$ cat src/rtl/dly_pool_sched.sv
// Shared pool of NTMR programmable down-counters serving NREQ one-shot delay
// requesters with fixed-priority allocation, queuing, abort and overrun flags.
module dly_pool_sched #(
   parameter int NREQ = 4,
   parameter int NTMR = 2,
   parameter int DW   = 8
) (
   input  logic              clk,
   input  logic              reset,
   input  logic [NREQ-1:0]   req,
   input  logic [NREQ*DW-1:0] dly,
   input  logic [NREQ-1:0]   abort,
   input  logic              clr_ovr,
   output logic [NREQ-1:0]   done,
   output logic [NREQ-1:0]   busy,
   output logic [NREQ-1:0]   ovr
);

   localparam int OW = (NREQ > 1) ? $clog2(NREQ) : 1;

   logic [DW-1:0]   r_cnt  [NTMR];
   logic [OW-1:0]   r_own  [NTMR];
   logic [NREQ-1:0] r_pend;
   logic [DW-1:0]   r_pdly [NREQ];
   logic [NREQ-1:0] r_done;
   logic [NREQ-1:0] r_busy;
   logic [NREQ-1:0] r_ovr;

   logic [DW-1:0]   w_cnt_n  [NTMR];
   logic [OW-1:0]   w_own_n  [NTMR];
   logic [NREQ-1:0] w_pend_n;
   logic [DW-1:0]   w_pdly_n [NREQ];
   logic [NREQ-1:0] w_done_n;
   logic [NREQ-1:0] w_busy_n;
   logic [NREQ-1:0] w_ovr_n;
   logic [NREQ-1:0] w_acc;
   logic [NREQ-1:0] w_cand;
   logic [NTMR-1:0] w_taken;
   logic [DW-1:0]   w_d;
   logic            w_found;

   always_comb begin
      w_cnt_n  = r_cnt;
      w_own_n  = r_own;
      w_pend_n = r_pend;
      w_pdly_n = r_pdly;
      w_done_n = '0;
      w_busy_n = '0;
      w_ovr_n  = clr_ovr ? '0 : r_ovr;
      w_acc    = '0;
      w_cand   = '0;
      w_taken  = '0;
      w_d      = '0;
      w_found  = 1'b0;

      // Running timers: an aborted owner kills its timer and its done pulse.
      for (int t = 0; t < NTMR; t++) begin
         if (r_cnt[t] != '0) begin
            if (abort[r_own[t]]) begin
               w_cnt_n[t] = '0;
            end else begin
               w_cnt_n[t] = r_cnt[t] - 1'b1;
               if (r_cnt[t] == DW'(1))
                  w_done_n[r_own[t]] = 1'b1;
            end
         end
      end

      // Request filtering; a set from a dropped req wins over clr_ovr.
      for (int i = 0; i < NREQ; i++) begin
         if (abort[i]) begin
            w_pend_n[i] = 1'b0;
         end else if (req[i]) begin
            if (r_busy[i]) w_ovr_n[i] = 1'b1;
            else           w_acc[i]   = 1'b1;
         end
         w_cand[i] = (r_pend[i] & ~abort[i]) | w_acc[i];
      end

      // Fixed-priority allocation: timers free only when cnt==0 at this edge.
      for (int i = 0; i < NREQ; i++) begin
         if (w_cand[i]) begin
            w_d = r_pend[i] ? r_pdly[i] : dly[i*DW +: DW];
            if (w_d == '0) w_d = DW'(1);
            w_found = 1'b0;
            for (int t = 0; t < NTMR; t++) begin
               if (!w_found && r_cnt[t] == '0 && !w_taken[t]) begin
                  w_found    = 1'b1;
                  w_taken[t] = 1'b1;
                  w_cnt_n[t] = w_d;
                  w_own_n[t] = OW'(i);
               end
            end
            w_pend_n[i] = ~w_found;
            w_pdly_n[i] = w_d;
         end
      end

      for (int i = 0; i < NREQ; i++) begin
         w_busy_n[i] = w_pend_n[i];
         for (int t = 0; t < NTMR; t++)
            if (w_cnt_n[t] != '0 && w_own_n[t] == OW'(i))
               w_busy_n[i] = 1'b1;
      end
   end

   always_ff @(posedge clk or negedge reset) begin
      if (!reset) begin
         for (int t = 0; t < NTMR; t++) r_cnt[t] <= '0;
         r_pend <= '0;
         r_done <= '0;
         r_busy <= '0;
         r_ovr  <= '0;
      end else begin
         r_cnt  <= w_cnt_n;
         r_pend <= w_pend_n;
         r_done <= w_done_n;
         r_busy <= w_busy_n;
         r_ovr  <= w_ovr_n;
      end
   end

   // Owner and queued-delay payloads are only meaningful alongside cnt/pend.
   always_ff @(posedge clk) begin
      r_own  <= w_own_n;
      r_pdly <= w_pdly_n;
   end

   assign done = r_done;
   assign busy = r_busy;
   assign ovr  = r_ovr;

endmodule
$ cat config.mk
export PLATFORM = asap7
export DESIGN_NAME = dly_pool_sched
export DESIGN_NICKNAME = d
export VERILOG_FILES = /design/src/rtl/dly_pool_sched.sv
export SDC_FILE = /design/constraint.sdc
export NUM_CORES = 1
export LEC_CHECK = 0
export BUFFER_PORTS_ARGS = -buffer_cell BUFx2_ASAP7_75t_R
export CAP_MARGIN = 40
export CORE_MARGIN = 1.2
export CORE_UTILIZATION = 60
export CORNER = TC
export CTS_CLUSTER_SIZE = 28
export DETAILED_ROUTE_END_ITERATION = 8
export PLACE_DENSITY = 0.87
export SLEW_MARGIN = 25
export SYNTH_ARGS = -nofsm -noshare
export SYNTH_HDL_FRONTEND = slang
export SYNTH_SLANG_ARGS = --single-unit
$ cat constraint.sdc
# times in ps, capacitances in fF
create_clock -name clk -period 540 [get_ports clk]
set_input_delay 81 -clock clk [delete_from_list [all_inputs] [get_ports clk]]
set_output_delay 81 -clock clk [all_outputs]
set_load 1 [all_outputs]
# Word level (Yosys, flattened, before mapping)
# Index checks and enable logic that the tools add are counted.
# classes
n_addsub	2
n_lt_le_gt_ge	4
eq_ne	8
mux	116
bitwise	17
n_reduce_logical	42
# ops
op	count
$mux 8	21
$mux 1	65
$mux 16	4
$logic_not 8->1	6
$mux 4	11
$reduce_bool 8->1	4
$mux 2	11
$logic_and 1x1->1	20
$eq 8x1->1 const B	2
$sub 8x1->8 const B	2
$logic_not 1->1	10
$eq 2x2->1 const B	4
$not 1->1	8
$lt 2x3->1 const B	2
$and 1x1->1	4
$bmux 1 s2	2
$demux 1 s2	2
$eq 2x1->1 const B	2
$ge 2x1->1 const B	2
$logic_not 2->1	2
$or 1x1->1	4
$or 4x4->4	1
# totals
ff_bits	68
in_bits	43
output_inout_bits	12
elab_cells	201

# Logic depth before layout (Yosys ltp)
# Gate-level depths: netlist of the first run.
# logic_depth
depth_word	40
mapped_depth	11
mapped_depth_nobuf	8

# Worst setup path before layout of the first run
# OpenSTA, ideal clock, no wires.
# synth_timing
path_kind	in2reg
from	in req[0]
to	reg r_busy[1] (netlist: busy[1])
setup_time_ps	8.7
arrival_ps	388.2
required_ps	531.3
setup_slack_ps	143.1
stages	10
n_path_buf	2
cell_sequence	NAND2x1 > AO21x1 > BUFx3 > BUFx2 > OA21x2 > AO222x2 > AO21x1 > OR4x1 > OR4x1 > AO221x1
# synth_via
elab_chain_cells	24
word_cells_on_any_way	66
classes_between	eq/ne (2); mux (40); bitwise (2); reduce/logical (22)
# synth_lines
item	line_no	text
from (decl)	10	input logic [NREQ-1:0] req,
$mux 1 *	73	end else if (req[i]) begin
$mux 1 *	71	if (abort[i]) begin
$or 1x1->1 *	77	w_cand[i] = (r_pend[i] & ~abort[i]) | w_acc[i];
$mux 2	82	if (w_cand[i]) begin
$logic_not 1->1	87	if (!w_found && r_cnt[t] == '0 && !w_taken[t]) begin
$logic_and 1x1->1	87	
$mux 1	87	
$mux 2 / $mux 1 (equally long branches)	82	
(+9 left out)	-	
$logic_and 1x1->1 / $logic_not 1->1 (equally long branches)	87	
$logic_and 1x1->1	87	
$mux 8 / $mux 2 (equally long branches)	87	
$mux 16 / $mux 4 (equally long branches)	82	
$reduce_bool 8->1 / $eq 2x1->1 (equally long branches)	102	if (w_cnt_n[t] != '0 && w_own_n[t] == OW'(i))
$logic_and 1x1->1	102	
$mux 1 *	102	
net w_busy_n[1]	34	logic [NREQ-1:0] w_busy_n;
to (signal assigned)	118	r_busy <= w_busy_n;
to (decl)	26	logic [NREQ-1:0] r_busy;
# The timed path passes the listed nets; every way through them passes the cells marked *. The select of a mux whose other input is x is not followed.
# A chain may end at the register's enable or synchronous reset.

# Worst setup path after layout of the first run
# layout_timing
from	reg r_busy[1] (netlist: busy[1])
to	reg r_busy[2] (netlist: busy[2])
# layout_via
elab_chain_cells	21
word_cells_on_any_way	50
classes_between	eq/ne (2); mux (30); bitwise (2); reduce/logical (16)
# layout_lines
item	line_no	text
$mux 1 *	74	if (r_busy[i]) w_ovr_n[i] = 1'b1;
$mux 1 *	73	
$mux 1 *	71	
$or 1x1->1 *	77	
$mux 2	82	
$logic_not 1->1	87	
$logic_and 1x1->1	87	
$mux 1	87	
(+6 left out)	-	
$logic_and 1x1->1 / $logic_not 1->1 (equally long branches)	87	
$logic_and 1x1->1	87	
$mux 8 / $mux 2 (equally long branches)	87	
$mux 16 / $mux 4 (equally long branches)	82	
$reduce_bool 8->1 / $eq 2x2->1 (equally long branches)	102	
$logic_and 1x1->1	102	
$mux 1 *	102	
net w_busy_n[2]	34	
# Marked as above.

==> results.md, run 1 <==
- The flow ran to the end, and the final reports show no timing, DRC or antenna violations.
- The routed wire length per instance is 2.27 um.
- In this run the deepest clock path goes through 2 buffers.
- The post-detailed-routing wire length is 1520 um.
- The area share of the leading cell type in the synthesized netlist is 0.181.
- The switching power is 430 uW.
- For the worst flop-to-flop path, the logic depth is 8.
- The max-slew violation count is 0.
- The proportion of power drawn by combinational gates is 0.574.
- The biggest cell delay along the critical path is 89 ps.
- The number of global-route vias before repair is 4821.
- For this run, the post-layout net count is 629.
- Across all register-to-register paths, the minimum setup slack is 69 ps.
- For the finished layout, the period the worst path requires is 471 ps.
- The startpoint identified for the worst register-to-register timing path is busy[1].
- Of the total power, the clock network draws 0.117.
- The global placement routability congestion is 0.634.
- The pre-antenna-repair detailed-routing pass consisted of 4 iterations.
- Static timing analysis puts the maximum clock frequency at 2120 MHz.
- The type of element launching the critical path is a flip-flop.
- The synthesized flop and latch total is 68.
- For this run, the number of Yosys warnings is 1.
- The static leakage power is 55.3 nW.
- Synthesis produced 514 cells.
- Setup repair after global routing left no endpoint under its margin.
- Entering global routing, the biggest net connects 33 pins.
- The effective utilization at floorplan is 0.624.
- Leaving out fill and tap cells, the most frequent cells in the layout are BUFx2_ASAP7_75t_R, NAND2x1_ASAP7_75t_R, AO21x1_ASAP7_75t_R, INVx1_ASAP7_75t_R, OA21x2_ASAP7_75t_R.
- Power comes to 1.02 mW.
- Dividing the final minimum period by the clock period gives 0.873.
- The area of the core region is 107 um2.
- The clock latency reported for the late side of the worst-skew pair is 70 ps.
- The sink count of the clock tree is 68.
- The floorplan die width is 13.0 um.
- The path type of the worst min-delay path is input pin to asynchronous set/reset pin.
- The root buffer cell chosen for the clock tree is BUFx2_ASAP7_75t_R.
- The total internal power is 591 uW.
- By area the synthesized netlist is led by DFFASRHQNx1_ASAP7_75t_R, DFFHQNx1_ASAP7_75t_R, NAND2x1_ASAP7_75t_R, AO21x1_ASAP7_75t_R, OA21x2_ASAP7_75t_R.
- Post-CTS timing repair inserted 0 buffers for setup.
- The number of remaining DRC errors is 0.
- During I/O placement, the number of pins put on the boundary was 55.
- Global routing finished with a remaining overflow of 0.
- The count of H-tree levels built during CTS is 3.
- By startpoint and endpoint, the worst setup path is classified as flip-flop to flip-flop.
- Walking the worst path, the cells encountered are NAND2x1 > AO21x1 > XNOR2x2 > OA211x2 > AO221x1 > OR4x1 > OR4x1 > AO221x1.
- The routed layout has 5445 vias.
- The detail route stage leaves a number of antenna-violating nets equal to 0.
- Synthesis instantiated 44 different standard cells from the library.
- In the synthesized netlist the async set-or-reset flop fraction comes to 0.471.
- Headroom to the max-slew limit came out at 0.544.
- The vertical extent of the die is 13.0 um.
- The final-report hold violation count is 0.
- In this run, CTS created clock tree buffers numbering 9.
- The share of the Yosys chip area taken by registers is 0.338.
- The synthesized area per cell is 0.130 um2.
- The initialized floorplan defines 38 standard-cell rows.
- The worst setup path is captured at a flip-flop.
- The worst IR drop on VDD is 0.00542 V.
- In the final layout, the share of cells above drive strength 1 is 0.327.
- The antenna diode instance count is 0.
- The required time of the critical path is 603 ps.
- In this run the worst path has a maximum fanout of 17.
- In this run the cell area of the synthesized design comes to 67.0 um2.
- Of the total power, registers draw 0.309.
- Summed over all failing endpoints, the final setup total negative slack is 0 ps.
- The area overhead of the layout relative to synthesis is 10.8%.
- Of the total power, the share spent switching nets is 0.421.
- The post-synthesis cell type with the largest combined area is DFFASRHQNx1_ASAP7_75t_R.
- The most common cell after layout, fill and taps aside is BUFx2_ASAP7_75t_R.
- At the pin with the least slew margin, the transition time is 146 ps.
- In this run the power density over the cells is 13700 nW/um2.
- The clock slew seen by the registers of the worst setup and hold paths is 42 ps.
- The global-route usage over all layers is 0.110.
- The half-perimeter wire length after placement is 1200 um.
- The port buffer count is 54.
- TritonCTS built the clock tree.
- The total of max-cap violations is 0.
- The startpoint of the most critical setup path is busy[1].
- The most used flip-flop cell after synthesis is DFFHQNx1_ASAP7_75t_R.
- The number of failing setup endpoints in the final timing report is 0.
- The endpoint of the lowest-slack register-to-register path is busy[2].
- The detail-routed via count per cell is 8.16.
- At the worst endpoint, the arrival time is 534 ps.
- The wire length of the first global-routing pass is 2350 um.
- The number of gates given a new drive strength after cts is 0.
- The quantity of hold-fixing buffers added after cts is 0.
- The slowest cell on the critical path is DFFASRHQNx1_ASAP7_75t_R.
- After the first detailed-routing iteration, the DRC count stood at 129.
- The worst-case clock skew is 10.2 ps.
- The area enclosed by the die boundary is 168 um2.
per-stage QoR:
| stage | util | area, um2 | std cells | setup slack (ps) | hold WS (ps) |
|---|---|---|---|---|---|
| 5_1_grt | 0.691 | 74.3 | 667 | 64.7 | 26.2 |
| 3_5_place_dp | 0.673 | 72.3 | 651 | 67.6 | 53.7 |
| 3_3_place_gp | 0.673 | 72.3 | 651 | 75.2 | 52.8 |
| 2_1_floorplan | - | 68.4 | 545 | 143 | 51.2 |
| 4_1_cts | 0.691 | 74.3 | 667 | 77.2 | 32.4 |
| 6_report | 0.691 | 74.3 | 667 | 68.6 | 32.0 |
per-layer routing:
| layer | track usage | up-vias | wire (um) |
|---|---|---|---|
| M1 | - | 1978 | - |
| M2 | 0.247 | 2928 | 488 |
| M3 | 0.222 | 483 | 754 |
| M4 | 0.0369 | 56 | 220 |
| M5 | 0.0307 | 0 | 52 |
| M6 | 0 | 0 | 0 |
| M7 | 0 | - | 0 |
kinds of logic after synthesis:
kind of cell | share of synthesized area
other | 0.000652
buffers and inverters | 0.0720
XOR/XNOR | 0.0120
adder cells (fa/ha/maj) | 0.00587
AO/OA/AOI/OAI | 0.304
AND/OR/NAND/NOR | 0.268
flip-flops | 0.338
critical path, delay by kind of cell (launching register included):
family           cells  cell delay [ps]
flip-flops           1               89
AND/OR/NAND/NOR      3              120
XOR/XNOR             1               56
AO/OA/AOI/OAI        4              195
power groups by stage:
stage | clock [mW] | combinational [mW] | sequential (mW)
after global placement | 0 | 0.566 | 0.318
after CTS | 0.119 | 0.577 | 0.314
after floorplan | 0 | 0.534 | 0.309
final | 0.119 | 0.586 | 0.315
after global routing | 0.124 | 0.606 | 0.319
after detailed placement | 0 | 0.575 | 0.320
Yosys cell counts (2+ instances only):
| cell type | n |
|---|---|
| AND4x1_ASAP7_75t_R | 15 |
| BUFx6f_ASAP7_75t_R | 2 |
| OR2x2_ASAP7_75t_R | 15 |
| AND2x2_ASAP7_75t_R | 24 |
| AND3x1_ASAP7_75t_R | 15 |
| AOI21x1_ASAP7_75t_R | 14 |
| AO33x2_ASAP7_75t_R | 2 |
| OA21x2_ASAP7_75t_R | 39 |
| BUFx12f_ASAP7_75t_R | 2 |
| AO22x1_ASAP7_75t_R | 2 |
| OR4x1_ASAP7_75t_R | 11 |
| AO211x2_ASAP7_75t_R | 6 |
| OA31x2_ASAP7_75t_R | 2 |
| AOI221x1_ASAP7_75t_R | 6 |
| BUFx2_ASAP7_75t_R | 17 |
| AND4x2_ASAP7_75t_R | 3 |
| OR5x1_ASAP7_75t_R | 3 |
| NOR2x1_ASAP7_75t_R | 31 |
| NAND2x1_ASAP7_75t_R | 54 |
| DFFHQNx1_ASAP7_75t_R | 36 |
| BUFx3_ASAP7_75t_R | 11 |
| AO21x1_ASAP7_75t_R | 51 |
| INVx1_ASAP7_75t_R | 40 |
| DFFASRHQNx1_ASAP7_75t_R | 32 |
| OR3x1_ASAP7_75t_R | 5 |
| NOR3x1_ASAP7_75t_R | 2 |
| AND3x2_ASAP7_75t_R | 2 |
| AO32x1_ASAP7_75t_R | 14 |
| MAJx2_ASAP7_75t_R | 3 |
| XNOR2x2_ASAP7_75t_R | 5 |
| AO222x2_ASAP7_75t_R | 3 |
| OA211x2_ASAP7_75t_R | 6 |
| AND5x1_ASAP7_75t_R | 9 |
| AO221x1_ASAP7_75t_R | 12 |
| OAI21x1_ASAP7_75t_R | 11 |
worst max-delay path by stage:
stage,endpoint,slack [ps]
global placement,busy[2],75
CTS,busy[2],77
finish,busy[2],69
global route,busy[2],65
floorplan,busy[1],143
detailed placement,busy[3],68
layout make-up:
| type | instances | area (um2) |
|---|---|---|
| tap | 76 | 2.22 |
| tie | 32 | 1.40 |
| fill | 551 | 33.2 |
| sequential | 68 | 22.6 |
| timing repair buffer | 62 | 4.69 |
| clock buffer | 15 | 1.92 |
| multi-input combinational | 372 | 39.5 |
| clock inverter | 1 | 0.0875 |
| inverter | 41 | 1.81 |
state kept, by name (all words and copies together), names as in the netlist:
register  cells
r_own         4
r_pend        4
busy          4
done          4
r_pdly       32
r_cnt        16
ovr           4
No activity file was read; power rests on OpenSTA's default activity.
==> run 2: changes to the inputs <==
CORE_ASPECT_RATIO = 0.8   (was default)
==> run 2 against run 1 <==
Compared with the run above: hold slack better by 3.1 ps; clock-buffer cell count down 1; setup slack better by 9.8 ps; first-iteration DRC count up 40%; global-route usage up 0.67 points; core utilization down 0.66 points; critical endpoint unchanged; largest power group unchanged.
==> results.md, run 2 (same netlist as run 1, synthesis figures left out) <==
- In this run the worst hold path is classified as input pin to asynchronous set/reset pin.
- The biggest cell delay along the critical path came to 86 ps (-3 ps).
- The final clock period utilization by the worst path was 0.855 (-0.0181).
- The largest registers in the layout are r_pdly x32, r_cnt x16.
- The max-slew violation count is 0 (unchanged).
- The global placement routability congestion is 0.668 (+5.3%).
- The count of buffering cells on the critical path with inverters included was 0 (unchanged).
- The clock latency reported for the late side of the worst-skew pair was 64 ps (-5 ps).
- The area enclosed by the die boundary was 169 um2 (+0.18%).
- The detail-routed via count per cell is 8.21 (+0.60%).
- The shortest period the worst path allows is 462 ps (-9.75 ps).
- The instance area after placement came to 72.1 um2 (-0.28%).
- The post-layout utilization of the core is 0.685 (-0.00656).
- The quantity of hold-fixing buffers added after cts is 0 (unchanged).
- The via total after detailed routing is 5420 (-0.46%).
- The half-perimeter wire length after placement is 1250 um (+4.4%).
- The total of max-cap violations was 0 (unchanged).
- The number of buffers inserted during clock tree synthesis came to 9 (unchanged).
- The final non-filler cell area came to 74.0 um2 (-0.41%).
- The area of the core region is 108 um2 (+0.54%).
- The endpoint type of the worst setup path is a flip-flop.
- The number of failing setup endpoints in the final timing report was 0 (unchanged).
- The number of flip-flops under the largest register name is 32 (unchanged).
- The number of buffers inserted by post-CTS setup repair was 0 (unchanged).
- The count of boundary I/O pins is 55 (unchanged).
- The final net count came to 630 (+0.16%).
- The global-route usage over all layers is 0.116 (+0.00669).
- Setup repair after global routing left no endpoint under its margin.
- The required time of the critical path is 598 ps (-4 ps).
- The number of gates given a new drive strength after cts is 0 (unchanged).
- The most common cell after layout, fill and taps aside is BUFx2_ASAP7_75t_R.
- The top cell types in the final layout, fill and taps aside, are BUFx2_ASAP7_75t_R, NAND2x1_ASAP7_75t_R, AO21x1_ASAP7_75t_R, INVx1_ASAP7_75t_R, OA21x2_ASAP7_75t_R.
- The maximum clock insertion buffer count was 2 (unchanged).
- The count of H-tree levels built during CTS is 3 (unchanged).
- The uppermost metal layer occupied by signal nets is M6.
- The count of fill cells added during filler insertion is 552 (+0.18%).
- The wire length on M3 is 739 um (-2.0%).
- The maximum achievable frequency came to 2170 MHz (+2.1%).
- Compared with the post-synthesis result, the final layout area differs by 10.4%.
- The post-layout instance count excluding filler cells is 660 (-1.0%).
- TritonCTS built the clock tree.
- The share of final-layout standard cells stronger than drive strength 1 is 0.328 (+0.00114).
- The worst relative slew slack is 0.521 (-0.0229).
- The starting DRC count in detailed routing is 180 (+40%).
- The total power consumption of the routed design is 1.02 mW (about the same).
- The routed wire length per instance is 2.39 um (+5.3%).
- The slew of the pin with the lowest slew margin was 153 ps (+7.31 ps).
- The M2 layer wirelength in the final routing is 509 um (+4.3%).
- The smallest hold slack is 35.1 ps (+3.15 ps).
- The post-detailed-routing wire length is 1580 um (+4.2%).
- The ratio of total power to cell area is 13800 nW/um2 (+0.48%).
- The vertical extent of the die is 11.9 um (-8.6%).
- The number of remaining DRC errors is 0 (unchanged).
- The register name with the most flops is r_pdly.
- The signal arrival time at the worst endpoint is 520 ps (-14 ps).
- The routed length on M4 came to 270 um (+23%).
- The sink count of the clock tree is 68 (unchanged).
- The dominant delay contributor by cell family on the critical path is compound AO/OA/AOI/OAI gates.
- The remaining antenna violation count after routing is 0 (unchanged).
- The port buffer count is 54 (unchanged).
- The highest net fanout along the worst path was 17 (unchanged).
- The sum of negative setup slack is 0 ps (unchanged).
- The antenna diode instance count is 0 (unchanged).
- The pin count of the biggest net entering global routing is 33 (unchanged).
- The worst-case clock skew is 3.75 ps (-6.46 ps).
- The effective utilization at floorplan was 0.620 (-0.00336).
- The wire length of the first global-routing pass came to 2430 um (+3.5%).
- The worst IR drop on VDD is 0.00309 V (-43%).
- The number of global-route vias before repair came to 4837 (+0.33%).
- The worst slack at placement was 67.8 ps (+0.243 ps).
- The final-report hold violation count is 0 (unchanged).
- The detailed-router iteration count before antenna repair is 4 (unchanged).
- The flow ran to the end, and the final reports show no timing, DRC or antenna violations.
- The clock slew seen by the registers of the worst setup and hold paths is 22 ps (-20 ps).
- The number of cells after detailed placement is 644 (-1.1%).
- Among all stages on the critical path, the largest delay is contributed by DFFASRHQNx1_ASAP7_75t_R.
- The signal on the critical path passes through NAND2x1 > AO21x1 > XNOR2x2 > OA211x2 > AO221x1 > OR4x1 > OR4x1 > AO221x1.
- The slack of the critical path was 78.3 ps (+9.75 ps).
- In this run the clock root is driven by a BUFx4_ASAP7_75t_R.
- The start-to-end type of the worst setup path is flip-flop to flip-flop.
- The static leakage power was 55.2 nW (-0.32%).
- The total number of placement rows is 34 (-11%).
- The floorplan die width came to 14.2 um (+9.6%).
- STA classifies the critical path startpoint as a flip-flop.
- The global route total overflow is 0 (unchanged).
run 2: changes by cell type in the layout (fill, tap and decap cells not counted), sizes merged:
cell / change
INV: +1
run 2: power by group:
part / total [mW] / switching [mW] / internal, mW
sequential: 0.317 / 0.0689 / 0.248
clock: 0.115 / 0.0544 / 0.0610
combinational: 0.589 / 0.311 / 0.278
run 2: path summary, 6_finish.rpt:
check,start,to,slack [ps],cells after the start
max,busy[1],busy[2],78,8
min,reset,ovr[1],35,1
max reg2reg,busy[1],busy[2],78,8
min reg2reg,r_pdly[3],r_pdly[3],55,1
max in group asynchronous,reset,r_cnt[3],466,1
min in group clk,req[2],ovr[2],40,2
run 2: worst register-to-register path: stages, from the launching register on:
cell                     delay (ps)
DFFASRHQNx1_ASAP7_75t_R          86
NAND2x1_ASAP7_75t_R              32
AO21x1_ASAP7_75t_R               75
XNOR2x2_ASAP7_75t_R              56
OA211x2_ASAP7_75t_R              44
AO221x1_ASAP7_75t_R              38
OR4x1_ASAP7_75t_R                39
OR4x1_ASAP7_75t_R                51
AO221x1_ASAP7_75t_R              36
run 2: final cells by class:
type,instances,area [um2],area share
clock inverters,2,0.160,0.00217
multi-input cells,372,39.5,0.534
repair buffers,63,4.72,0.0638
well taps,68,1.98,0.0268
flip-flops and latches,68,22.6,0.306
clock buffers,14,1.75,0.0236
inverters,41,1.81,0.0244
tie cells,32,1.40,0.0189
run 2: metal layers:
| layer | vias up | global-route usage |
|---|---|---|
| M1 | 1979 | - |
| M2 | 2870 | 0.268 |
| M3 | 502 | 0.224 |
| M4 | 65 | 0.0458 |
| M5 | 4 | 0.0325 |
| M6 | 0 | 0 |
| M7 | - | 0 |
==> run 3: changes to the inputs <==
==> constraint.sdc (replaced) <==
# times in ps, capacitances in fF
create_clock -name clk -period 540 [get_ports clk]
set_input_delay 108 -clock clk [delete_from_list [all_inputs] [get_ports clk]]
set_output_delay 108 -clock clk [all_outputs]
set_load 1 [all_outputs]
==> run 3 against run 2 <==
Compared with the run above: clock skew increased by 0.42 ps; setup slack got worse by 1.2 ps; maximum frequency decreased by 0.27%; clock-buffer cell count decreased by 4; sequential power about the same; clock power decreased by 9.6%; highest routed layer unchanged; via count decreased by 1.5%; register-to-register slack about the same.
==> results.md, run 3 (same netlist as run 1, synthesis figures left out) <==
- The launch instance of the worst min-delay path is r_pdly[12].
- The count of boundary I/O pins is 55 (unchanged).
- The max-slew violation count is 0 (unchanged).
- The endpoint of the lowest-slack register-to-register path is busy[3].
- The area of the core region is 108 um2 (unchanged).
- Setup repair after global routing left no endpoint under its margin.
- The total internal power came to 571 uW (-2.9%).
- The capture endpoint of the worst hold path is r_pdly[12].
- The number of flip-flops under the largest register name is 32 (unchanged).
- The shortest period the worst path allows is 463 ps (+1.24 ps).
- The worst-case clock skew came to 4.17 ps (+0.418 ps).
- The critical path goes through AO21x1 > BUFx6f > AO21x1 > AO221x1 > OR5x1 > OR5x1 > OA21x2 > AO221x1.
- The clock slew seen by the registers of the worst setup and hold paths is 24 ps (+2 ps).
- The total of max-cap violations is 0 (unchanged).
- The fraction of power consumed by the clock network is 0.103 (-0.010).
- The worst IR drop on VDD is 0.00314 V (+1.8%).
- The maximum clock insertion buffer count is 2 (unchanged).
- The via total after detailed routing is 5336 (-1.5%).
- The final net count is 630 (unchanged).
- The number of failing setup endpoints in the final timing report is 0 (unchanged).
- The sum of negative setup slack is 0 ps (unchanged).
- The vertical extent of the die was 11.9 um (unchanged).
- The worst relative slew slack was 0.531 (+0.0100).
- The port buffer count came to 54 (unchanged).
- The starting DRC count in detailed routing is 171 (-5.0%).
- The register name with the most flops is r_pdly.
- The share of final-layout standard cells stronger than drive strength 1 is 0.328 (unchanged).
- The area enclosed by the die boundary was 169 um2 (unchanged).
- The wire length of the first global-routing pass is 2410 um (-0.70%).
- The required time of the critical path is 599 ps (about the same).
- The maximum achievable frequency was 2160 MHz (-0.27%).
- The final clock period utilization by the worst path was 0.857 (+0.00230).
- The register-to-register setup slack is 77 ps (about the same).
- The detailed-router iteration count before antenna repair is 4 (unchanged).
- The signal arrival time at the worst endpoint is 522 ps (+2 ps).
- The cell depth of the worst flop-to-flop path came to 8 (unchanged).
- The type of element launching the critical path is a flip-flop.
- The number of buffers inserted by post-CTS setup repair came to 0 (unchanged).
- The count of buffering cells on the critical path with inverters included is 1 (+1).
- The slowest cell on the critical path is DFFASRHQNx1_ASAP7_75t_R.
- The antenna diode instance count is 0 (unchanged).
- The routed wire length per instance is 2.31 um (-3.5%).
- The path type of the worst min-delay path is flip-flop to flip-flop.
- The highest net fanout along the worst path came to 26 (+9).
- The smallest hold slack was 53.2 ps (+18.1 ps).
- The post-detailed-routing wire length is 1520 um (-3.5%).
- The half-perimeter wire length after placement is 1210 um (-3.1%).
- The total number of placement rows is 34 (unchanged).
- The global route total overflow is 0 (unchanged).
- The remaining antenna violation count after routing is 0 (unchanged).
- The proportion of power drawn by combinational gates was 0.582 (+0.005).
- The global-route usage over all layers is 0.113 (-0.00314).
- The floorplan die width was 14.2 um (unchanged).
- The biggest cell delay along the critical path was 105 ps (+19 ps).
- The start-to-end type of the worst setup path is flip-flop to flip-flop.
- Leaving out fill and tap cells, the most frequent cells in the layout are NAND2x1_ASAP7_75t_R, BUFx2_ASAP7_75t_R, AO21x1_ASAP7_75t_R, INVx1_ASAP7_75t_R, OA21x2_ASAP7_75t_R.
- The sink count of the clock tree is 68 (unchanged).
- The switching share of total power is 0.434 (+0.00926).
- The fraction of power consumed by sequential logic was 0.315 (+0.005).
- The number of global-route vias before repair was 4817 (-0.41%).
- The switching power came to 438 uW (+0.87%).
- The count of H-tree levels built during CTS is 3 (unchanged).
- The number of remaining DRC errors came to 0 (unchanged).
- The static leakage power was 54.9 nW (-0.42%).
- The global placement routability congestion came to 0.653 (-2.2%).
- The dominant delay contributor by cell family on the critical path is compound AO/OA/AOI/OAI gates.
- The clock latency reported for the late side of the worst-skew pair is 65 ps (about the same).
- The CTS tree is built.
- The pin count of the biggest net entering global routing is 33 (unchanged).
- The final-report hold violation count is 0 (unchanged).
- The quantity of hold-fixing buffers added after cts is 0 (unchanged).
- The total power consumption of the routed design came to 1.01 mW (-1.3%).
- The largest registers in the layout are r_pdly x32, r_cnt x16.
- The slew of the pin with the lowest slew margin was 150 ps (-3.21 ps).
- Clock tree synthesis selected as its root buffer the cell BUFx4_ASAP7_75t_R.
- The origin of the critical flop-to-flop path is r_pend[0].
- The effective utilization at floorplan is 0.620 (unchanged).
- The detail-routed via count per cell is 8.08 (-1.5%).
- The area overhead of the layout relative to synthesis is 10.4% (about the same).
- The flow ran to the end, and the final reports show no timing, DRC or antenna violations.
- Counting instances, the worst hold path has a depth of 1.
- The number of buffers inserted during clock tree synthesis is 9 (unchanged).
- The number of gates given a new drive strength after cts is 0 (unchanged).
- The ratio of total power to cell area is 13600 nW/um2 (-1.3%).
- The endpoint type of the worst setup path is a flip-flop.
run 3: layout make-up:
class                      instances  area [um2]
tap                               68        1.98
tie                               32        1.40
clock buffer                      10        1.12
sequential                        68        22.6
multi-input combinational        372        39.5
inverter                          41        1.81
fill                             556        34.0
clock inverter                     6       0.758
timing repair buffer              63        4.78
run 3: power groups by stage:
stage	registers (mW)	clock network (mW)	logic, mW
floorplan	0.309	0	0.534
global placement	0.320	0	0.568
detailed placement	0.322	0	0.576
CTS	0.317	0.104	0.579
global route	0.321	0.110	0.609
finish	0.318	0.104	0.587
run 3: routing by layer:
metal	track usage	routed length (um)	vias up	share of wire
M5	0.0282	55	2	0.036
M7	0	0	-	0
M1	-	-	1979	-
M3	0.212	687	482	0.45
M6	0	3	0	0.0020
M2	0.267	524	2802	0.34
M4	0.0487	251	71	0.16
run 3: worst max-delay path by stage:
stage              end      start  cells past startpoint
2_1_floorplan  busy[1]     req[0]                     10
3_3_place_gp   busy[3]     req[0]                     10
3_5_place_dp   busy[2]     req[0]                     10
4_1_cts        busy[3]  r_pend[0]                      8
5_1_grt        busy[2]  r_pend[0]                      8
6_report       busy[3]  r_pend[0]                      8
run 3: through the flow:
step / instance area (um2) / util / worst slack [ps] / instances
floorplan: 68.4 / - / 116 / 545
detailed placement: 72.1 / 0.668 / 49.8 / 644
finish: 74.0 / 0.685 / 77.1 / 660
global placement: 72.1 / 0.668 / 59.0 / 644
CTS: 74.0 / 0.685 / 85.1 / 660
global route: 74.0 / 0.685 / 71.9 / 660
